<file path="src/rtl/mem_bus_ctrl_pkg.sv">
// Shared types and constants for the CPU memory-bus controller.
// Holds the bus command encoding, FSM state type, address region type and default map.
// Combinational helpers only; no state.
package mem_bus_pkg;

    typedef enum logic [1:0] {
        CMD_NONE  = 2'b00,
        CMD_READ  = 2'b01,
        CMD_WRITE = 2'b10,
        CMD_RSVD  = 2'b11
    } mem_cmd_e;

    typedef enum logic {
        ST_IDLE    = 1'b0,
        ST_RD_WAIT = 1'b1
    } state_e;

    typedef enum logic [1:0] {
        RGN_RAM  = 2'd0,
        RGN_LED  = 2'd1,
        RGN_SW   = 2'd2,
        RGN_NONE = 2'd3
    } region_e;

    localparam logic [8:0] LED_ADDR_DEF = 9'h100;
    localparam logic [8:0] SW_ADDR_DEF  = 9'h140;

    // RAM has priority so an LED/SW address placed inside the RAM window is shadowed.
    function automatic region_e decode_addr(
        input logic [8:0] addr,
        input logic [9:0] ram_limit,
        input logic [8:0] led_addr,
        input logic [8:0] sw_addr
    );
        region_e rgn;
        if ({1'b0, addr} < ram_limit) begin
            rgn = RGN_RAM;
        end else if (addr == led_addr) begin
            rgn = RGN_LED;
        end else if (addr == sw_addr) begin
            rgn = RGN_SW;
        end else begin
            rgn = RGN_NONE;
        end
        return rgn;
    endfunction

endpackage

</file>
<file path="src/rtl/mem_bus_ctrl_if.sv">
// CPU-side memory bus: command/address/store data in, registered load data out.
// Load data arrives one clock after the READ is sampled, flagged by rd_valid.
// No backpressure: the controller accepts one command every clock.
interface mem_bus_ctrl_if;
    logic [1:0]  mem_cmd;
    logic [8:0]  mem_addr;
    logic [15:0] write_data;
    logic [15:0] read_data;
    logic        rd_valid;

    modport master (
        output mem_cmd,
        output mem_addr,
        output write_data,
        input  read_data,
        input  rd_valid
    );

    modport slave (
        input  mem_cmd,
        input  mem_addr,
        input  write_data,
        output read_data,
        output rd_valid
    );
endinterface

</file>
<file path="src/rtl/ram_256x16.sv">
// Synchronous single-port 16-bit RAM, write-first on the read port.
// Read data registered one clock after en_i; write lands at the same edge.
// No backpressure; contents are never reset.
module ram_256x16 #(
    parameter int DEPTH = 256,
    parameter int AW    = 8
) (
    input  logic          clk,
    input  logic          en_i,
    input  logic          we_i,
    input  logic [AW-1:0] addr_i,
    input  logic [15:0]   wdata_i,
    output logic [15:0]   rdata_o
);

    logic [15:0] mem_q [DEPTH];

    // Single port: a write also returns the new word so read-after-write sees it.
    always_ff @(posedge clk) begin
        if (en_i) begin
            if (we_i) begin
                mem_q[addr_i] <= wdata_i;
                rdata_o       <= wdata_i;
            end else begin
                rdata_o <= mem_q[addr_i];
            end
        end
    end

endmodule

</file>
<file path="src/rtl/mem_bus_ctrl.sv">
// CPU bus controller decoding a 9-bit word space into RAM, an LED register and a switch port.
// Reads return one clock after sampling (rd_valid pulse); writes complete at the sampling edge.
// No backpressure: back-to-back reads stream one result per clock.
module mem_bus_ctrl
    import mem_bus_pkg::*;
#(
    parameter int         RAM_DEPTH = 256,
    parameter logic [8:0] LED_ADDR  = LED_ADDR_DEF,
    parameter logic [8:0] SW_ADDR   = SW_ADDR_DEF
) (
    input  logic              clk,
    input  logic              reset,
    mem_bus_ctrl_if.slave     bus,
    input  logic [7:0]        sw,
    output logic [7:0]        led,
    output logic              bus_err
);

    localparam int         RAM_AW    = (RAM_DEPTH > 1) ? $clog2(RAM_DEPTH) : 1;
    localparam logic [9:0] RAM_LIMIT = 10'(RAM_DEPTH);

    state_e      state_q;
    logic [8:0]  rd_addr_q;
    logic [15:0] read_data_q;
    logic        rd_valid_q;
    logic [7:0]  led_q;
    logic        bus_err_q;
    logic [7:0]  sw_meta_q;
    logic [7:0]  sw_sync_q;

    mem_cmd_e    cmd;
    region_e     cur_rgn;
    region_e     rd_rgn;
    logic        is_rd;
    logic        is_wr;
    logic        ram_we;
    logic        ram_en;
    logic [15:0] ram_rdata;
    logic [15:0] read_data_d;
    logic        err_d;

    assign cmd     = mem_cmd_e'(bus.mem_cmd);
    assign is_rd   = (cmd == CMD_READ);
    assign is_wr   = (cmd == CMD_WRITE);
    assign cur_rgn = decode_addr(bus.mem_addr, RAM_LIMIT, LED_ADDR, SW_ADDR);
    assign rd_rgn  = decode_addr(rd_addr_q, RAM_LIMIT, LED_ADDR, SW_ADDR);

    // The RAM is read at the sampling edge so its word is ready for the RD_WAIT edge.
    assign ram_we = is_wr && (cur_rgn == RGN_RAM);
    assign ram_en = is_rd || ram_we;

    ram_256x16 #(
        .DEPTH (RAM_DEPTH),
        .AW    (RAM_AW)
    ) u_ram (
        .clk     (clk),
        .en_i    (ram_en),
        .we_i    (ram_we),
        .addr_i  (bus.mem_addr[RAM_AW-1:0]),
        .wdata_i (bus.write_data),
        .rdata_o (ram_rdata)
    );

    // Load result for the captured address; unmapped space reads as zero.
    always_comb begin
        read_data_d = 16'h0000;
        case (rd_rgn)
            RGN_RAM: read_data_d = ram_rdata;
            RGN_LED: read_data_d = {8'h00, led_q};
            RGN_SW:  read_data_d = {8'h00, sw_sync_q};
            default: read_data_d = 16'h0000;
        endcase
    end

    // Illegal accesses: reserved command, store to switches/unmapped, load from unmapped.
    always_comb begin
        err_d = 1'b0;
        if (cmd == CMD_RSVD) begin
            err_d = 1'b1;
        end
        if (is_wr && ((cur_rgn == RGN_SW) || (cur_rgn == RGN_NONE))) begin
            err_d = 1'b1;
        end
        if (is_rd && (cur_rgn == RGN_NONE)) begin
            err_d = 1'b1;
        end
    end

    // Bus FSM, LED register, sticky error and switch synchroniser.
    always_ff @(posedge clk or posedge reset) begin
        if (reset) begin
            state_q     <= ST_IDLE;
            rd_addr_q   <= 9'h000;
            read_data_q <= 16'h0000;
            rd_valid_q  <= 1'b0;
            led_q       <= 8'h00;
            bus_err_q   <= 1'b0;
            sw_meta_q   <= 8'h00;
            sw_sync_q   <= 8'h00;
        end else begin
            sw_meta_q <= sw;
            sw_sync_q <= sw_meta_q;

            rd_valid_q <= (state_q == ST_RD_WAIT);
            if (state_q == ST_RD_WAIT) begin
                read_data_q <= read_data_d;
            end

            // A fresh READ keeps us in RD_WAIT so results stream every clock.
            if (is_rd) begin
                rd_addr_q <= bus.mem_addr;
                state_q   <= ST_RD_WAIT;
            end else begin
                state_q   <= ST_IDLE;
            end

            if (is_wr && (cur_rgn == RGN_LED)) begin
                led_q <= bus.write_data[7:0];
            end

            if (err_d) begin
                bus_err_q <= 1'b1;
            end
        end
    end

    assign bus.read_data = read_data_q;
    assign bus.rd_valid  = rd_valid_q;
    assign led           = led_q;
    assign bus_err       = bus_err_q;

endmodule

</file>
<file path="src/flat_wrapper.sv">
// flat-port wrapper written by rule: the top's interface ports become plain ports
module mem_bus_ctrl_flat import mem_bus_pkg::*;
#(
    parameter int         RAM_DEPTH = 256,
    parameter logic [8:0] LED_ADDR  = LED_ADDR_DEF,
    parameter logic [8:0] SW_ADDR   = SW_ADDR_DEF
)
  (clk, reset, sw, led, bus_err, bus_mem_cmd, bus_mem_addr, bus_write_data, bus_read_data, bus_rd_valid);
  mem_bus_ctrl_if bus_i ();
  input  logic clk;
  input  logic reset;
  input  logic [7:0] sw;
  output logic [7:0] led;
  output logic bus_err;
  input wire logic [$bits(bus_i.mem_cmd)-1:0] bus_mem_cmd;
  input wire logic [$bits(bus_i.mem_addr)-1:0] bus_mem_addr;
  input wire logic [$bits(bus_i.write_data)-1:0] bus_write_data;
  output wire logic [$bits(bus_i.read_data)-1:0] bus_read_data;
  output wire logic [$bits(bus_i.rd_valid)-1:0] bus_rd_valid;
  assign bus_i.mem_cmd = bus_mem_cmd;
  assign bus_i.mem_addr = bus_mem_addr;
  assign bus_i.write_data = bus_write_data;
  assign bus_read_data = bus_i.read_data;
  assign bus_rd_valid = bus_i.rd_valid;
  mem_bus_ctrl #(.RAM_DEPTH(RAM_DEPTH), .LED_ADDR(LED_ADDR), .SW_ADDR(SW_ADDR)) u_core (.clk(clk), .reset(reset), .bus(bus_i), .sw(sw), .led(led), .bus_err(bus_err));
endmodule
</file>
<file path="config.mk">
export PLATFORM = asap7
export DESIGN_NAME = mem_bus_ctrl_flat
export DESIGN_NICKNAME = d
export VERILOG_FILES = /design/src/rtl/mem_bus_ctrl_pkg.sv /design/src/rtl/mem_bus_ctrl_if.sv /design/src/rtl/ram_256x16.sv /design/src/rtl/mem_bus_ctrl.sv /design/src/flat_wrapper.sv
export SDC_FILE = /design/constraint.sdc
export NUM_CORES = 2
export LEC_CHECK = 0
export BUFFER_PORTS_ARGS = -buffer_cell BUFx4_ASAP7_75t_R
export CAP_MARGIN = 15
export CORE_ASPECT_RATIO = 1.5
export CORE_UTILIZATION = 50
export CORNER = TC
export CTS_BUF_LIST = BUFx8_ASAP7_75t_R
export DETAILED_ROUTE_END_ITERATION = 6
export PLACE_DENSITY = 0.68
export SYNTH_ARGS = -nofsm -noshare
export SYNTH_HDL_FRONTEND = slang
export SYNTH_HIERARCHICAL = 1
export SYNTH_MINIMUM_KEEP_SIZE = 0
export SYNTH_SLANG_ARGS = --single-unit
</file>
<file path="constraint.sdc">
# times in ps, capacitances in fF
create_clock -name clk -period 400 [get_ports clk]
set_input_delay 80 -clock clk [delete_from_list [all_inputs] [get_ports clk]]
set_output_delay 80 -clock clk [all_outputs]
set_load 5 [all_outputs]
</file>
==> summary.txt <==
Timing
  • Crit share post-route: 103%
  • Count of final hold-check violations: 0
  • RSZ-0062 raised after global routing: no
  • Slew HR: between 10% and 20%
  • Setup violators final: between 50 and 60
  • Skew final: 9.98 ps
  • FMAX: 2.43 GHz
  • Setup_tns: -194 ps
  • Final Worst Setup Slack: -11.8 ps
  • Slew @ Worst Pin: 275 ps
  • Crit path time final: 412 ps
  • Hold Slack: 38.3 ps
  • Slew Limit Fails: 0

Critical path
  • Crit path required time: 540 ps
  • CP Capture Type: flop
  • Critical Path Slowest Stage Cell: OR3x1
  • CP max stage delay: 47 ps
  • R2r endpoint: u_core/u_ram/rdata_o[6]
  • Worst path cell trace: BUFx2 -> BUFx12 -> BUFx6f -> BUFx6f -> BUFx10 -> BUFx3 -> NAND2x1 -> OA211x2 -> OA33x2 -> AND3x2 -> OR3x1 -> OR3x1 -> OA211x2
  • Reg2reg start: u_core/u_ram/mem_q[57][6]
  • Setup CP Type: input port to flop
  • Startpoint Class: input port
  • WP data arrival: around 550 ps
  • R2R depth: 8
  • Crit Path Max Fanout: 38
  • R2R Setup Slk: 61 ps

Clock network
  • Clock-pin slew on the worst setup and hold paths: 16 ps
  • Clk Latency, worst-skew pair: 152 ps
  • # clock sinks: 4164
  • H-tree depth: 5
  • CTS Buf Count: 451
  • Max Buffers Root-to-Sink: 4
  • TritonCTS clock tree: built
  • Root buffer cell: BUFx8

Floorplanning
  • Die W: 62.6 um
  • Starting Density: 50.1%
  • Die ar.: 5810 um^2
  • Die Y: 92.9 um
  • Core region area: 5490 um^2
  • Io pins: 63
  • # rows: around 340

Global routing
  • Vias in the first global route: 166000
  • GRT busiest layer: M3
  • Grt M2 use: 29.9%
  • Largest net degree at the start of global routing: between 70 and 80
  • M3 usage: roughly 32%
  • Gr ovfl total: 0
  • GR Util M4: under 10%
  • Tot GR Track Use: between 10% and 20%
  • First-pass GRT wire length: roughly 100 mm

Placement
  • HPWL after detailed placement: between 40 and 50 mm
  • RePlAce Congestion: 0.608
  • Port buffer count: 62
  • Placed insts: ~23000
  • Area after DPL: between 2000 and 3000 um^2
  • Placement Setup Slack: -137 ps

Worst hold path
  • Hold path cells: 5
  • HP Start: bus_write_data[15]
  • Hold Path Class: input port to flop
  • Worst Hold End: u_core/u_ram/mem_q[17][15]

Route
  • Routed length on M2: between 20 and 25 mm
  • DR iter-0 viols: 5372
  • Vias per inst: 8.13
  • M4 wire len: 6.68 mm
  • Residual DRC: 0
  • M3 Wirelength: 37.8 mm
  • DRT Wirelength: 70.9 mm
  • Via count: 191000
  • DR WL/cell: about 3 um
  • DR pass1 iterations: 6
  • ANT nets after route: 0

Pwr
  • Leakage: 2860 nW
  • Maximum VDD drop: between 4000 and 5000 uV
  • Pwr Density: slightly above 8000 nW/um^2

Synth
  • Synth top area share: 43.5%
  • Top post-synthesis cells by area: DFFHQNx1, AO21x1, NOR2x1
  • Mapped Cells: ~22000
  • Post-Syn Area: ~2800 um^2
  • Largest area contributor in the netlist: DFFHQNx1
  • Mean Syn Cell Area: 0.126 um^2
  • Post-synth cell types: 32
  • Number of synthesized register bits: 4164
  • Synth Warn #: 34
  • Seq/Total Area, Yosys: 44.3%

Cells and area
  • Cell area after layout: about 3000 um^2
  • Post-Layout Cell Count: ~23000
  • Share of layout cells above drive strength 1: 22.5%
  • Fillers: 27400
  • Final #Nets: 22100
  • # diodes: 0
  • Syn-to-layout area delta: 7.05%
  • FF+latch area: 1220 um^2
  • Multi-input gate area: roughly 1300 um^2

Run status
  • Status: complete, but fails checks
  • Failing checks: setup timing

Run
  • Maxcap violations: 0
[through the flow]
stage	power, W	utilization [%]
6_report	0.0241	53.7
5_1_grt	0.0246	53.7
4_1_cts	0.0241	53.7
3_5_place_dp	0.0151	51.4
3_3_place_gp	0.0151	51.4
2_1_floorplan	0.0146	-
[critical path: cells and delay by family]
family,cells,cell delay (ps)
AO/OA/AOI/OAI,3,107
AND/OR/NAND/NOR,4,123
buffers and inverters,6,184
[cells in the final DEF, fill, tap and decap left out, types with 46 or more instances in the layout]
cell type,netlist,layout
BUFx3,282,691
TIEHIx1,1,52
BUFx8,0,577
BUFx6f,23,834
OA211x2,1953,1953
AND3x1,222,221
AO21x1,4256,4256
DFFHQNx1,4112,4112
AND4x1,70,70
OA33x2,428,428
INVx1,1996,2150
OR4x1,92,92
NOR2x1,4108,4108
NAND2x1,2200,2200
INVx2,1,46
AND2x2,126,126
BUFx10,0,53
BUFx2,1759,138
DFFASRHQNx1,52,52
AO33x2,57,57
[layer usage]
layer / share of wire [%] / vias up
M6: 0.0014 / 2
M2: 34 / 106000
M4: 9.4 / 1096
M3: 53 / 10200
M7: 0.0042 / -
M5: 3.5 / 4
M1: - / 73200
[registers in the layout, indices dropped and copies added (netlist names)]
register and flops:
u_core/sw_sync_q 8, u_core/led 8, u_core/bus.read_data 16, u_core/rd_addr_q 9, u_core/bus_err 1, u_core/u_ram/rdata_o 16, u_core/sw_meta_q 8, u_core/u_ram/mem_q 4096
u_core/bus.rd_valid 1, u_core/state_q 1
[logic make-up (layout without fill, tap and decap cells)]
logic type,Yosys count,in the layout,synth area share (%)
AND/OR/NAND/NOR,6899,6899,22.1
AO/OA/AOI/OAI,6774,6774,24.7
buffers and inverters,4085,4561,8.98
other,1,52,0.00159
flip-flops,4164,4164,44.3
[worst max path at each step]
stage | from | to | slack, ps | cells past startpoint
2_1_floorplan | bus_mem_addr[8] | u_core/u_ram/mem_q[146][1] | 12 | 11
3_3_place_gp | bus_mem_addr[0] | u_core/u_ram/rdata_o[7] | -136 | 12
3_5_place_dp | bus_mem_addr[0] | u_core/u_ram/rdata_o[7] | -137 | 12
4_1_cts | u_core/bus.read_data[14] | bus_read_data[14] | 2 | 2
5_1_grt | bus_mem_addr[0] | u_core/u_ram/rdata_o[7] | 5 | 13
6_report | bus_mem_addr[0] | u_core/u_ram/rdata_o[7] | -12 | 13
[report_power, final]
group | switching, W | internal (W) | total, W
combinational | 0.00115 | 0.000921 | 0.00207
sequential | 0.000146 | 0.0126 | 0.0127
clock | 0.00439 | 0.00496 | 0.00935
total | 0.00569 | 0.0184 | 0.0241
[repair_timing]
item                                    4_1_cts  5_1_grt
setup buffers                                 0        0
hold buffers                                138        0
resized for setup                             1        1
pin swaps                                     0        0
hold endpoints to repair                    928        0
endpoints found under the setup margin        1        1
[area by class of cell]
class / instances / share of cell area, %
clock inverter: 223 / 0.417
multi-input combinational: 13700 / 43.7
sequential: 4164 / 41.3
timing repair buffer: 1766 / 7.09
inverter: 1997 / 2.97
tap: 1010 / 0.999
clock buffer: 575 / 3.41
tie: 52 / 0.0772
[synth_stat cells]
| master | instances |
|---|---|
| AO21x1 | 4256 |
| DFFHQNx1 | 4112 |
| NOR2x1 | 4108 |
| NAND2x1 | 2200 |
| INVx1 | 1996 |
| OA211x2 | 1953 |
| BUFx2 | 1759 |
| OA33x2 | 428 |
| BUFx3 | 282 |
| AND3x1 | 222 |
| AND2x2 | 126 |
| OR4x1 | 92 |
| AND4x1 | 70 |
| AO33x2 | 57 |
| DFFASRHQNx1 | 52 |
| OR3x1 | 45 |
| OA21x2 | 38 |
| AO22x1 | 31 |
| BUFx6f | 23 |
| AND2x4 | 21 |
| BUFx4f | 19 |
| OR2x2 | 9 |
| AO221x1 | 5 |
| BUFx12f | 5 |
| OAI21x1 | 5 |
| OR5x1 | 3 |
| AND4x2 | 1 |
| AND5x1 | 1 |
| AO221x2 | 1 |
| INVx2 | 1 |
| NOR2x2 | 1 |
| TIEHIx1 | 1 |
Note: power is estimated with default switching activity, not from simulation.
